[src/rtl/output_module.sv]
// Router output port: wormhole arbitration across input modules with a single
// registered outbound stage under valid/ready flow control.

package router_pkg;

  typedef enum logic [1:0] {
    HEAD_FLIT      = 2'd0,
    BODY_FLIT      = 2'd1,
    TAIL_FLIT      = 2'd2,
    HEAD_TAIL_FLIT = 2'd3
  } flit_type_t;

  typedef struct packed {
    flit_type_t  ftype;
    logic [31:0] payload;
  } flit_t;

  typedef struct packed {
    logic  valid;
    flit_t fdata;
  } s_flit_req_t;

  typedef struct packed {
    logic ready;
  } s_flit_resp_t;

endpackage

module output_module
  import router_pkg::*;
#(
  parameter int NumInputs = 4
) (
  input  logic         clk,
  input  logic         arst,
  input  s_flit_req_t  fin_req_i  [NumInputs],
  output s_flit_resp_t fin_resp_o [NumInputs],
  output s_flit_req_t  fout_req_o,
  input  s_flit_resp_t fout_resp_i
);

  localparam int IdxW = $clog2(NumInputs);

  typedef logic [IdxW-1:0] idx_t;
  typedef logic [IdxW:0]   ptr_ext_t;

  typedef enum logic {
    IDLE,
    LOCKED
  } state_t;

  state_t state_q, state_d;
  idx_t   rr_ptr_q, rr_ptr_d;
  idx_t   lock_idx_q, lock_idx_d;
  logic   out_valid_q, out_valid_d;
  flit_t  out_flit_q, out_flit_d;

  logic [NumInputs-1:0] cand;
  logic     win_found;
  idx_t     win_idx;
  ptr_ext_t scan;
  idx_t     sel_idx;
  logic     sel_ok;
  logic     can_load;
  logic     grant_ready;
  logic     xfer;
  flit_t    sel_flit;

  // Only head-bearing flits may open a packet; stray BODY/TAIL in IDLE are ignored.
  always_comb begin
    cand = '0;
    for (int i = 0; i < NumInputs; i++) begin
      cand[i] = fin_req_i[i].valid &&
                (fin_req_i[i].fdata.ftype == HEAD_FLIT ||
                 fin_req_i[i].fdata.ftype == HEAD_TAIL_FLIT);
    end
  end

  // NOTE: every signal driven in an always_comb gets a default before any branch,
  // otherwise a path that skips the assignment infers a latch.
  always_comb begin
    win_found = 1'b0;
    win_idx   = '0;
    scan      = '0;
    for (int off = 0; off < NumInputs; off++) begin
      scan = {1'b0, rr_ptr_q} + ptr_ext_t'(off);
      if (scan >= ptr_ext_t'(NumInputs)) begin
        scan = scan - ptr_ext_t'(NumInputs);
      end
      if (!win_found && cand[scan[IdxW-1:0]]) begin
        win_found = 1'b1;
        win_idx   = scan[IdxW-1:0];
      end
    end
  end

  assign can_load = !out_valid_q || fout_resp_i.ready;
  assign sel_idx  = (state_q == LOCKED) ? lock_idx_q : win_idx;
  assign sel_ok   = (state_q == LOCKED) ? 1'b1 : win_found;
  // Gated by arst so no input sees ready while reset is held.
  assign grant_ready = can_load && sel_ok && !arst;
  assign sel_flit    = fin_req_i[sel_idx].fdata;
  assign xfer        = grant_ready && fin_req_i[sel_idx].valid;

  always_comb begin
    for (int i = 0; i < NumInputs; i++) begin
      fin_resp_o[i]       = '0;
      fin_resp_o[i].ready = grant_ready && (idx_t'(i) == sel_idx);
    end
  end

  always_comb begin
    state_d    = state_q;
    rr_ptr_d   = rr_ptr_q;
    lock_idx_d = lock_idx_q;
    case (state_q)
      IDLE: begin
        if (xfer) begin
          rr_ptr_d = (win_idx == idx_t'(NumInputs - 1)) ? '0 : win_idx + idx_t'(1);
          if (sel_flit.ftype == HEAD_FLIT) begin
            state_d    = LOCKED;
            lock_idx_d = win_idx;
          end
        end
      end
      LOCKED: begin
        if (xfer && sel_flit.ftype == TAIL_FLIT) begin
          state_d = IDLE;
        end
      end
      default: state_d = IDLE;
    endcase
  end

  // A load and a downstream pop in the same cycle simply replace the register.
  always_comb begin
    out_valid_d = out_valid_q;
    out_flit_d  = out_flit_q;
    if (xfer) begin
      out_valid_d = 1'b1;
      out_flit_d  = sel_flit;
    end else if (fout_resp_i.ready) begin
      out_valid_d = 1'b0;
    end
  end

  // NOTE: sequential state uses non-blocking assignments so every register
  // samples the pre-edge value of its neighbours.
  always_ff @(posedge clk or posedge arst) begin
    if (arst) begin
      state_q     <= IDLE;
      rr_ptr_q    <= '0;
      lock_idx_q  <= '0;
      out_valid_q <= 1'b0;
      out_flit_q  <= '0;
    end else begin
      state_q     <= state_d;
      rr_ptr_q    <= rr_ptr_d;
      lock_idx_q  <= lock_idx_d;
      out_valid_q <= out_valid_d;
      out_flit_q  <= out_flit_d;
    end
  end

  assign fout_req_o.valid = out_valid_q;
  assign fout_req_o.fdata = out_flit_q;

endmodule

[config.mk]
export PLATFORM = ihp-sg13g2
export DESIGN_NAME = output_module
export DESIGN_NICKNAME = d
export VERILOG_FILES = /design/src/rtl/output_module.sv
export SDC_FILE = /design/constraint.sdc
export NUM_CORES = 1
export LEC_CHECK = 0
export ABC_AREA = 1
export ABC_CLOCK_PERIOD_IN_PS = 3100
export BUFFER_PORTS_ARGS = -buffer_cell sg13g2_buf_1
export CORE_ASPECT_RATIO = 1.25
export CORE_MARGIN = 20
export CORE_UTILIZATION = 40
export CTS_CLUSTER_DIAMETER = 40
export DETAILED_ROUTE_END_ITERATION = 12
export GPL_TIMING_DRIVEN = 0
export PLACE_DENSITY = 0.73
export SYNTH_ARGS = -nofsm -noshare
export SYNTH_HDL_FRONTEND = slang
export SYNTH_SLANG_ARGS = --single-unit
export TNS_END_PERCENT = 100
[constraint.sdc]
create_clock -name clk -period 3.1 [get_ports clk]
set_clock_uncertainty 0.05 [all_clocks]
set_input_delay 0.31 -clock clk [delete_from_list [all_inputs] [get_ports clk]]
set_output_delay 0.31 -clock clk [all_outputs]
set_load 0.01 [all_outputs]
==> results.sh, run 1 <==
export IMPL_status="completed"
export IMPL_finalSetupViolations=0
export IMPL_ctsResizeCount=0
export IMPL_finalNetCount=693
export IMPL_end_kind="flop"
export IMPL_dp_final_hpwl_mm=14.7
export IMPL_worstHoldPathType="in -> reg"
export IMPL_use_metal2_pct=26.0
export IMPL_antenna_cells=0
export IMPL_htreeDepth=3
export IMPL_cts_tree="done"
export IMPL_drt_pass1_iterations=4
export IMPL_grt_pass1_vias=3495
export IMPL_critPathKind="reg -> reg"
export IMPL_drtAntennaViolNets=0
export IMPL_cts_buffers=9
export IMPL_postCtsSetupBuffers=0
export IMPL_hold_buffers=0
export IMPL_die_y_microns=162
export IMPL_vias=3452
export IMPL_core_region_area_sq_um=11400
export IMPL_seq_area_frac_synth_pct=40.9
export IMPL_crit_fanout=8
export IMPL_clkSinkCount=40
export IMPL_cts_max_path_buffers=2
export IMPL_grt_remaining_overflow=0
export IMPL_busiest_layer="Metal2"
export IMPL_crit_arrival_ns=2.81
export IMPL_cts_root_buf="buf_4"
export IMPL_clkTransAtPathRegs_ns=0.04
export IMPL_synth_distinct_cells=24
export IMPL_ioPinCount=182
export IMPL_place_congestion=0.657
export IMPL_drt_iter0_drc=168
export IMPL_grtUsageTotal_pct=10.2
export IMPL_drc=0
export IMPL_num_rows=31
export IMPL_syn_area_sq_um=4800
export IMPL_grt_antenna_before_repair=0
export IMPL_hold_viol=0
export IMPL_tightest_slew_ns=0.275
export IMPL_layout_common_cells="223 x buf_1, 64 x a22oi_1, 49 x nand2_1"
export IMPL_cp_required_ns=3.16
export IMPL_layout_min_cycle_time_ns=2.75
export IMPL_drv_fanout=0
export IMPL_yosys_register_bits=40
export IMPL_grt_pass1_wl_mm=24.9
export IMPL_syn_avg_cell_area_sq_um=14.5
export IMPL_grt_max_degree=9
export IMPL_rsz0062_at_grt="no"
export IMPL_area_delta_synth_final_pct=34.3
export IMPL_synthCells=330
export IMPL_portBuffers=181
export IMPL_start_util_pct=42.0
export IMPL_max_freq_ghz=0.364
export IMPL_tapCellCount=0
export IMPL_start_kind="flop"
export IMPL_globalRoutemetal3Util_pct=15.9
export IMPL_drive_gt1_share_pct=6.20
export IMPL_die_x_microns=138
export IMPL_maxCapViolCount=0
export IMPL_vias_per_cell=6.30
export IMPL_clock_latency_ns=0.22
export IMPL_slew_violations=0
export IMPL_relSlewSlack_pct=89.1
export IMPL_period_share_pct=88.7
export IMPL_syn_num_nets=473
export IMPL_wl_mm=17.0
export IMPL_die_area_sq_um=22400
export IMPL_ys_warn_count=1
export IMPL_setup_tns_ns=0
export IMPL_use_metal4_pct=0.275
export IMPL_final_common_cell="buf_1"
export IMPL_wl_per_cell_microns=31.1
[state kept, by name, indices dropped and copies added, names as in the netlist]
| name | cells |
|---|---|
| fout_req_o | 34 |
| lock_idx_q | 2 |
| out_valid_q | 1 |
| rr_ptr_q | 2 |
| state_q | 1 |
[worst max-delay path: stages, from the launching register on]
cell and delay, ns:
dfrbpq_1 0.19, buf_8 0.08, buf_1 0.15, inv_2 0.12
nand3_1 0.13, nand2_1 0.09, nor2_1 0.06, nor2_1 0.07
nand2_1 0.06, nand3_1 0.06, nand3_1 0.10, nand2_2 0.07
buf_8 0.08, buf_1 0.15, nand3_1 0.13, nand2_1 0.07
nor2_1 0.05, nor2b_2 0.12, inv_2 0.08, buf_8 0.08
buf_1 0.17, buf_8 0.13, buf_1 0.17, a21oi_2 0.10
a21o_1 0.08
[metrics by stage]
| step | utilization, % | hold WS [ns] | cell area (sq um) | worst slack (ns) | std cells |
|---|---|---|---|---|---|
| floorplan | - | 0.230 | 4800 | 1.20 | 330 |
| global placement | 53.5 | 0.243 | 6110 | 0.652 | 511 |
| detailed placement | 55.3 | 0.246 | 6320 | 0.328 | 539 |
| CTS | 56.5 | 0.169 | 6450 | 0.339 | 548 |
| global route | 56.5 | 0.167 | 6450 | 0.0922 | 548 |
| finish | 56.5 | 0.180 | 6450 | 0.350 | 548 |
[kinds of logic after synthesis]
group	Yosys count	share of synthesized area, %
AOI/OAI and AO/OA	138	31.8
buffers and inverters	40	7.38
DFF	40	40.9
xor gates and xnor gates	6	1.82
and+or+nand+nor	106	18.2
[synthesized netlist by cell type]
| cell | n | area [sq um] |
|---|---|---|
| a22oi_1 | 64 | 694 |
| nand2_1 | 49 | 356 |
| dfrbpq_1 | 40 | 1960 |
| a21o_1 | 33 | 419 |
| a21oi_1 | 28 | 254 |
| nand3_1 | 27 | 245 |
| inv_1 | 15 | 81.6 |
| buf_1 | 14 | 102 |
| nor2_1 | 11 | 79.8 |
| a21oi_2 | 7 | 102 |
| o21ai_1 | 6 | 54.4 |
| xnor2_1 | 6 | 87.1 |
| buf_8 | 4 | 94.3 |
| buf_4 | 3 | 43.5 |
| nand2_2 | 3 | 32.7 |
| nand4_1 | 3 | 32.7 |
| nor2_2 | 3 | 32.7 |
| nor2b_1 | 3 | 27.2 |
| and2_1 | 2 | 18.1 |
| buf_2 | 2 | 18.1 |
| inv_2 | 2 | 14.5 |
| nand2b_1 | 2 | 18.1 |
| nor3_1 | 2 | 18.1 |
| nor2b_2 | 1 | 12.7 |
[final cells by class]
class                      count  area, sq um
buffer                        23          258
clock buffer                   9          131
fill                         659         4970
inverter                      17         96.2
multi-input combinational    250         2490
sequential                    40         1960
timing repair buffer         209         1520
[routing by layer]
| metal | vias to the layer above | part of all wire, % | routed length, microns |
|---|---|---|---|
| Metal2 | 1620 | 50 | 8490 |
| Metal4 | 5 | 5.5 | 935 |
| Metal3 | 154 | 45 | 7590 |
| Metal1 | 1673 | - | - |
| Metal5 | - | 0.15 | 25 |
[path summary, 6_finish.rpt]
path	from	to	slack, ns	cells past startpoint
min	fout_resp_i	out_valid_q$_DFFE_PP0P_	0.18	2
max in group asynchronous	arst	fout_req_o[21]$_DFFE_PP0P_	2.04	5
max	rr_ptr_q[0]$_DFFE_PP0P_	fout_req_o[29]$_DFFE_PP0P_	0.35	24
min reg2reg	fout_req_o[32]$_DFFE_PP0P_	fout_req_o[32]$_DFFE_PP0P_	0.25	2
max reg2reg	rr_ptr_q[0]$_DFFE_PP0P_	fout_req_o[29]$_DFFE_PP0P_	0.35	24
min in group asynchronous	arst	state_q$_DFF_PP0_	0.38	3
Power of run 1 is not shown: default switching activity piles up to over one toggle a cycle in this logic, so the estimate is an artifact.
==> inputs of run 2 (changes only) <==
Settings changed: ABC_CLOCK_PERIOD_IN_PS 3100 to 2370, CORE_MARGIN 20 to default, PLACE_DENSITY 0.73 to 0.76.
Clock period 3.1 ns to 2.37 ns, I/O delays scaled along.
==> run 2 against run 1 <==
- worst hold slack got worse by 0.058 ns
- utilization rose by 0.083 points
- global-route usage rose by 0.70 points
- largest cell class unchanged
- die area fell by 6.6%
- register-to-register slack got worse by 0.23 ns
- via count rose by 0.78%
- design area rose by 3.4%
- critical path depth did not move
- critical path type unchanged
- first-iteration DRC count rose by 40%
- cell count rose by 2.2%
- sequential cell count did not move
- highest routed layer unchanged
- non-clock buffer count rose by 12
==> results.sh, run 2 (same netlist as run 1, synthesis figures left out) <==
export IMPL_grt_pass1_vias=3433
export IMPL_place_congestion=0.617
export IMPL_clkSinkCount=40
export IMPL_ioPinCount=182
export IMPL_relSlewSlack_pct=87.9
export IMPL_clock_latency_ns=0.22
export IMPL_cts_buffers=9
export IMPL_grt_max_degree=9
export IMPL_tapCellCount=0
export IMPL_grt_antenna_before_repair=0
export IMPL_finalNetCount=705
export IMPL_fin_ws_ns=0.122
export IMPL_status="completed"
export IMPL_hold_buffers=0
export IMPL_final_common_cell="buf_1"
export IMPL_hold_viol=0
export IMPL_start_util_pct=40.7
export IMPL_core_region_area_sq_um=11800
export IMPL_die_y_microns=157
export IMPL_slew_violations=0
export IMPL_end_kind="flop"
export IMPL_clkTransAtPathRegs_ns=0.04
export IMPL_place_worst_setup_slack_ns=-0.393
export IMPL_drt_iter0_drc=235
export IMPL_period_share_pct=94.9
export IMPL_critPathKind="reg -> reg"
export IMPL_cts_tree="done"
export IMPL_crit_arrival_ns=2.31
export IMPL_portBuffers=181
export IMPL_cts_root_buf="buf_4"
export IMPL_start_kind="flop"
export IMPL_vias_per_cell=6.21
export IMPL_area_delta_synth_final_pct=38.9
export IMPL_wl_per_cell_microns=30.7
export IMPL_worstHoldPathType="in -> reg"
export IMPL_crit_fanout=8
export IMPL_max_freq_ghz=0.445
export IMPL_grt_remaining_overflow=0
export IMPL_wl_mm=17.2
export IMPL_whs_ns=0.123
export IMPL_vias=3479
export IMPL_drtAntennaViolNets=0
export IMPL_drv_fanout=0
export IMPL_drc=0
export IMPL_drt_pass1_iterations=4
export IMPL_num_rows=32
export IMPL_antenna_cells=0
export IMPL_layout_common_cells="215 x buf_1, 64 x a22oi_1, 45 x nand2_1"
export IMPL_grt_pass1_wl_mm=24.5
export IMPL_layout_min_cycle_time_ns=2.25
export IMPL_die_area_sq_um=20900
export IMPL_maxCapViolCount=0
export IMPL_htreeDepth=3
export IMPL_drive_gt1_share_pct=11.1
export IMPL_die_x_microns=133
export IMPL_setup_tns_ns=0
export IMPL_cp_required_ns=2.43
export IMPL_grtUsageTotal_pct=10.9
export IMPL_cts_max_path_buffers=2
export IMPL_dp_final_hpwl_mm=14.5
export IMPL_tightest_slew_ns=0.304
export IMPL_largest_register_ffs=34
export IMPL_finalSetupViolations=0
export IMPL_finish_utilization_pct=56.5
==> run 2: repair_timing <==
item / 4_1_cts / 5_1_grt
resized for setup: 14 / 24
gates cloned: 0 / 0
pin swaps: 3 / 9
setup endpoints to repair: 39 / 40
setup buffers: 5 / 8
==> run 2: through the flow <==
| stage | std cells | instance area [sq um] |
|---|---|---|
| 2_1_floorplan | 330 | 4800 |
| 3_3_place_gp | 511 | 6110 |
| 3_5_place_dp | 538 | 6310 |
| 4_1_cts | 552 | 6520 |
| 5_1_grt | 560 | 6660 |
| 6_report | 560 | 6660 |
==> run 2: worst paths after layout <==
check	startpoint	to	slack, ns	depth (start not counted)
setup / recovery	rr_ptr_q[0]$_DFFE_PP0P_	fout_req_o[30]$_DFFE_PP0P_	0.12	24
min in group asynchronous	arst	state_q$_DFF_PP0_	0.37	3
hold / removal	fout_resp_i	out_valid_q$_DFFE_PP0P_	0.12	2
max in group asynchronous	arst	fout_req_o[7]$_DFFE_PP0P_	1.48	4
hold reg to reg	fout_req_o[33]$_DFFE_PP0P_	fout_req_o[33]$_DFFE_PP0P_	0.26	2
setup reg to reg	rr_ptr_q[0]$_DFFE_PP0P_	fout_req_o[30]$_DFFE_PP0P_	0.12	24
==> run 2: final cells by class <==
| class | instances | area [sq um] |
|---|---|---|
| Fill cell | 694 | 5120 |
| Multi-Input combinational cell | 250 | 2510 |
| Sequential cell | 40 | 1960 |
| Timing Repair Buffer | 221 | 1700 |
| Buffer | 23 | 263 |
| Clock buffer | 9 | 131 |
| Inverter | 17 | 99.8 |
==> run 2: worst max-delay path: stages (launching register included) <==
cell      delay [ns]
dfrbpq_2        0.19
buf_8           0.07
buf_4           0.09
inv_4           0.05
nand3_1         0.15
nand2_2         0.09
nor2_2          0.05
nor2_1          0.06
nand2_1         0.07
nand3_1         0.06
nand3_1         0.09
nand2_2         0.07
buf_8           0.08
buf_4           0.11
nand3_1         0.09
nand2_1         0.06
nor2_2          0.04
nor2b_2         0.08
inv_2           0.06
buf_8           0.08
buf_8           0.09
buf_8           0.08
buf_4           0.10
a21oi_2         0.07
a21o_1          0.08
==> run 2: routing by layer <==
layer	vias to the layer above	wire, microns	track usage, %	part of all wire, %
Metal5	-	1	0	0.0058
Metal3	173	6970	15.8	41
Metal2	1598	9040	29.1	53
Metal1	1706	-	-	-
Metal4	2	1190	0.575	6.9
Power of run 2 is left out for the same reason.
==> inputs of run 3 (changes only) <==
Settings changed: ABC_CLOCK_PERIOD_IN_PS 2370 to 2800, PLACE_DENSITY 0.76 to 0.73.
Clock period 2.37 ns to 2.8 ns, I/O delays scaled along.
==> run 3 against run 2 <==
- cell count fell by 1.8%
- routed wire length fell by 4.2%
- sequential share of layout area rose by 0.85 points
- die area did not move
- worst setup slack improved by 0.13 ns
- critical path type unchanged
==> results.sh, run 3 (same netlist as run 1, synthesis figures left out) <==
export IMPL_max_freq_ghz=0.393
export IMPL_dp_final_hpwl_mm=14.3
export IMPL_core_region_area_sq_um=11800
export IMPL_portBuffers=181
export IMPL_crit_fanout=8
export IMPL_critPathKind="reg -> reg"
export IMPL_drt_iter0_drc=222
export IMPL_wl_per_cell_microns=30.0
export IMPL_crit_top_cell="nand3_1"
export IMPL_die_x_microns=133
export IMPL_area_delta_synth_final_pct=34.9
export IMPL_antenna_cells=0
export IMPL_htreeDepth=3
export IMPL_vias_per_cell=6.24
export IMPL_largest_register_ffs=34
export IMPL_tightest_slew_ns=0.297
export IMPL_rsz0062_at_grt="no"
export IMPL_place_worst_setup_slack_ns=0.0333
export IMPL_num_rows=32
export IMPL_maxCapViolCount=0
export IMPL_r2r_end="fout_req_o[12]$_DFFE_PP0P_"
export IMPL_cts_max_path_buffers=2
export IMPL_dr_wl_metal4_mm=1.00
export IMPL_final_common_cell="buf_1"
export IMPL_ioPinCount=182
export IMPL_start_util_pct=40.7
export IMPL_slew_violations=0
export IMPL_drive_gt1_share_pct=6.91
export IMPL_reg2reg_from="rr_ptr_q[0]$_DFFE_PP0P_"
export IMPL_layout_common_cells="221 x buf_1, 64 x a22oi_1, 49 x nand2_1"
export IMPL_clkTransAtPathRegs_ns=0.04
export IMPL_holdPathEnd="out_valid_q$_DFFE_PP0P_"
export IMPL_r2r_slack_ns=0.26
export IMPL_die_y_microns=157
export IMPL_die_area_sq_um=20900
export IMPL_metal2Wirelength_mm=8.51
export IMPL_top_layer_used="Metal5"
export IMPL_crit_chain="buf_8 > buf_2 > xnor2_1 > inv_1 > nand3_1 > nand2_1 > nand2_1 > nand3_1 > nand3_1 > nand2_2 > buf_8 > buf_1 > nand3_1 > nand2_1 > nor2_1 > nor2b_2 > inv_2 > buf_8 > buf_2 > buf_4 > buf_1 > a21o_1"
export IMPL_period_share_pct=90.9
export IMPL_grt_pass1_vias=3388
export IMPL_fin_ws_ns=0.255
export IMPL_setup_tns_ns=0
export IMPL_cp_required_ns=2.86
export IMPL_drtAntennaViolNets=0
export IMPL_drt_pass1_iterations=4
export IMPL_grt_max_degree=9
export IMPL_critPathMaxStageDelay_ns=0.19
export IMPL_vias=3430
export IMPL_grtUsageTotal_pct=10.6
export IMPL_crit_arrival_ns=2.61
export IMPL_place_congestion=0.638
export IMPL_grt_remaining_overflow=0
export IMPL_clock_latency_ns=0.23
export IMPL_grt_pass1_wl_mm=23.9
export IMPL_cts_root_buf="buf_4"
export IMPL_grt_antenna_before_repair=0
export IMPL_cp_slowest_cell="dfrbpq_1"
export IMPL_status="completed"
export IMPL_finish_utilization_pct=54.9
export IMPL_r2r_cells=22
export IMPL_drc=0
export IMPL_start_kind="flop"
export IMPL_clkSinkCount=40
export IMPL_finalSetupViolations=0
export IMPL_tapCellCount=0
export IMPL_hold_path_depth=2
export IMPL_cts_buffers=9
export IMPL_cts_tree="done"
export IMPL_finalNetCount=695
export IMPL_worstHoldPathType="in -> reg"
export IMPL_hold_viol=0
export IMPL_min_from="fout_resp_i"
export IMPL_drv_fanout=0
export IMPL_end_kind="flop"
export IMPL_wl_mm=16.5
export IMPL_layout_min_cycle_time_ns=2.54
export IMPL_relSlewSlack_pct=88.2
export IMPL_wl_metal3_mm=6.96
==> run 3: changes by cell type in the layout (fill, tap and decap cells not counted), sizes merged <==
cell	delta
buf	-10
==> run 3: per-stage QoR <==
stage / std cells / area, sq um / hold slack (ns)
2_1_floorplan: 330 / 4800 / 0.230
3_3_place_gp: 511 / 6110 / 0.245
3_5_place_dp: 540 / 6320 / 0.246
4_1_cts: 549 / 6450 / 0.141
5_1_grt: 550 / 6470 / 0.145
6_report: 550 / 6470 / 0.152
==> run 3: metal layers <==
| metal | vias to the layer above | global-route usage (%) |
|---|---|---|
| Metal3 | 144 | 15.5 |
| Metal5 | - | 0 |
| Metal2 | 1603 | 28.8 |
| Metal4 | 2 | 0.161 |
| Metal1 | 1681 | - |
==> run 3: critical path, delay by kind of cell, from the launching register on <==
family,cells,cell delay [ns]
AOI/OAI and AO/OA,1,0.15
xor gates and xnor gates,1,0.17
buffers and inverters,10,1.07
DFF,1,0.19
and+or+nand+nor,10,0.78
==> run 3: worst max path at each step <==
stage	from	to	slack (ns)	cells after the start
finish	rr_ptr_q[0]$_DFFE_PP0P_	fout_req_o[12]$_DFFE_PP0P_	0.26	22
global placement	arst	fout_req_o[16]$_DFFE_PP0P_	0.36	9
detailed placement	rr_ptr_q[0]$_DFFE_PP0P_	fout_req_o[28]$_DFFE_PP0P_	0.03	24
CTS	rr_ptr_q[0]$_DFFE_PP0P_	fout_req_o[28]$_DFFE_PP0P_	0.02	24
floorplan	arst	fout_req_o[0]$_DFFE_PP0P_	0.93	9
global route	rr_ptr_q[0]$_DFFE_PP0P_	fout_req_o[12]$_DFFE_PP0P_	0.05	22
==> run 3: repair_timing <==
item / CTS / global route
hold buffers: 0 / 0
setup endpoints to repair: 0 / 28
gates resized for setup: 0 / 5
setup buffers: 0 / 1
==> run 3: layout make-up <==
type	count	area [sq um]
Fill cell	729	5310
Multi-Input combinational cell	250	2490
Sequential cell	40	1960
Timing Repair Buffer	211	1540
Buffer	23	258
Clock buffer	9	131
Inverter	17	99.8
Power of run 3 is left out for the same reason.
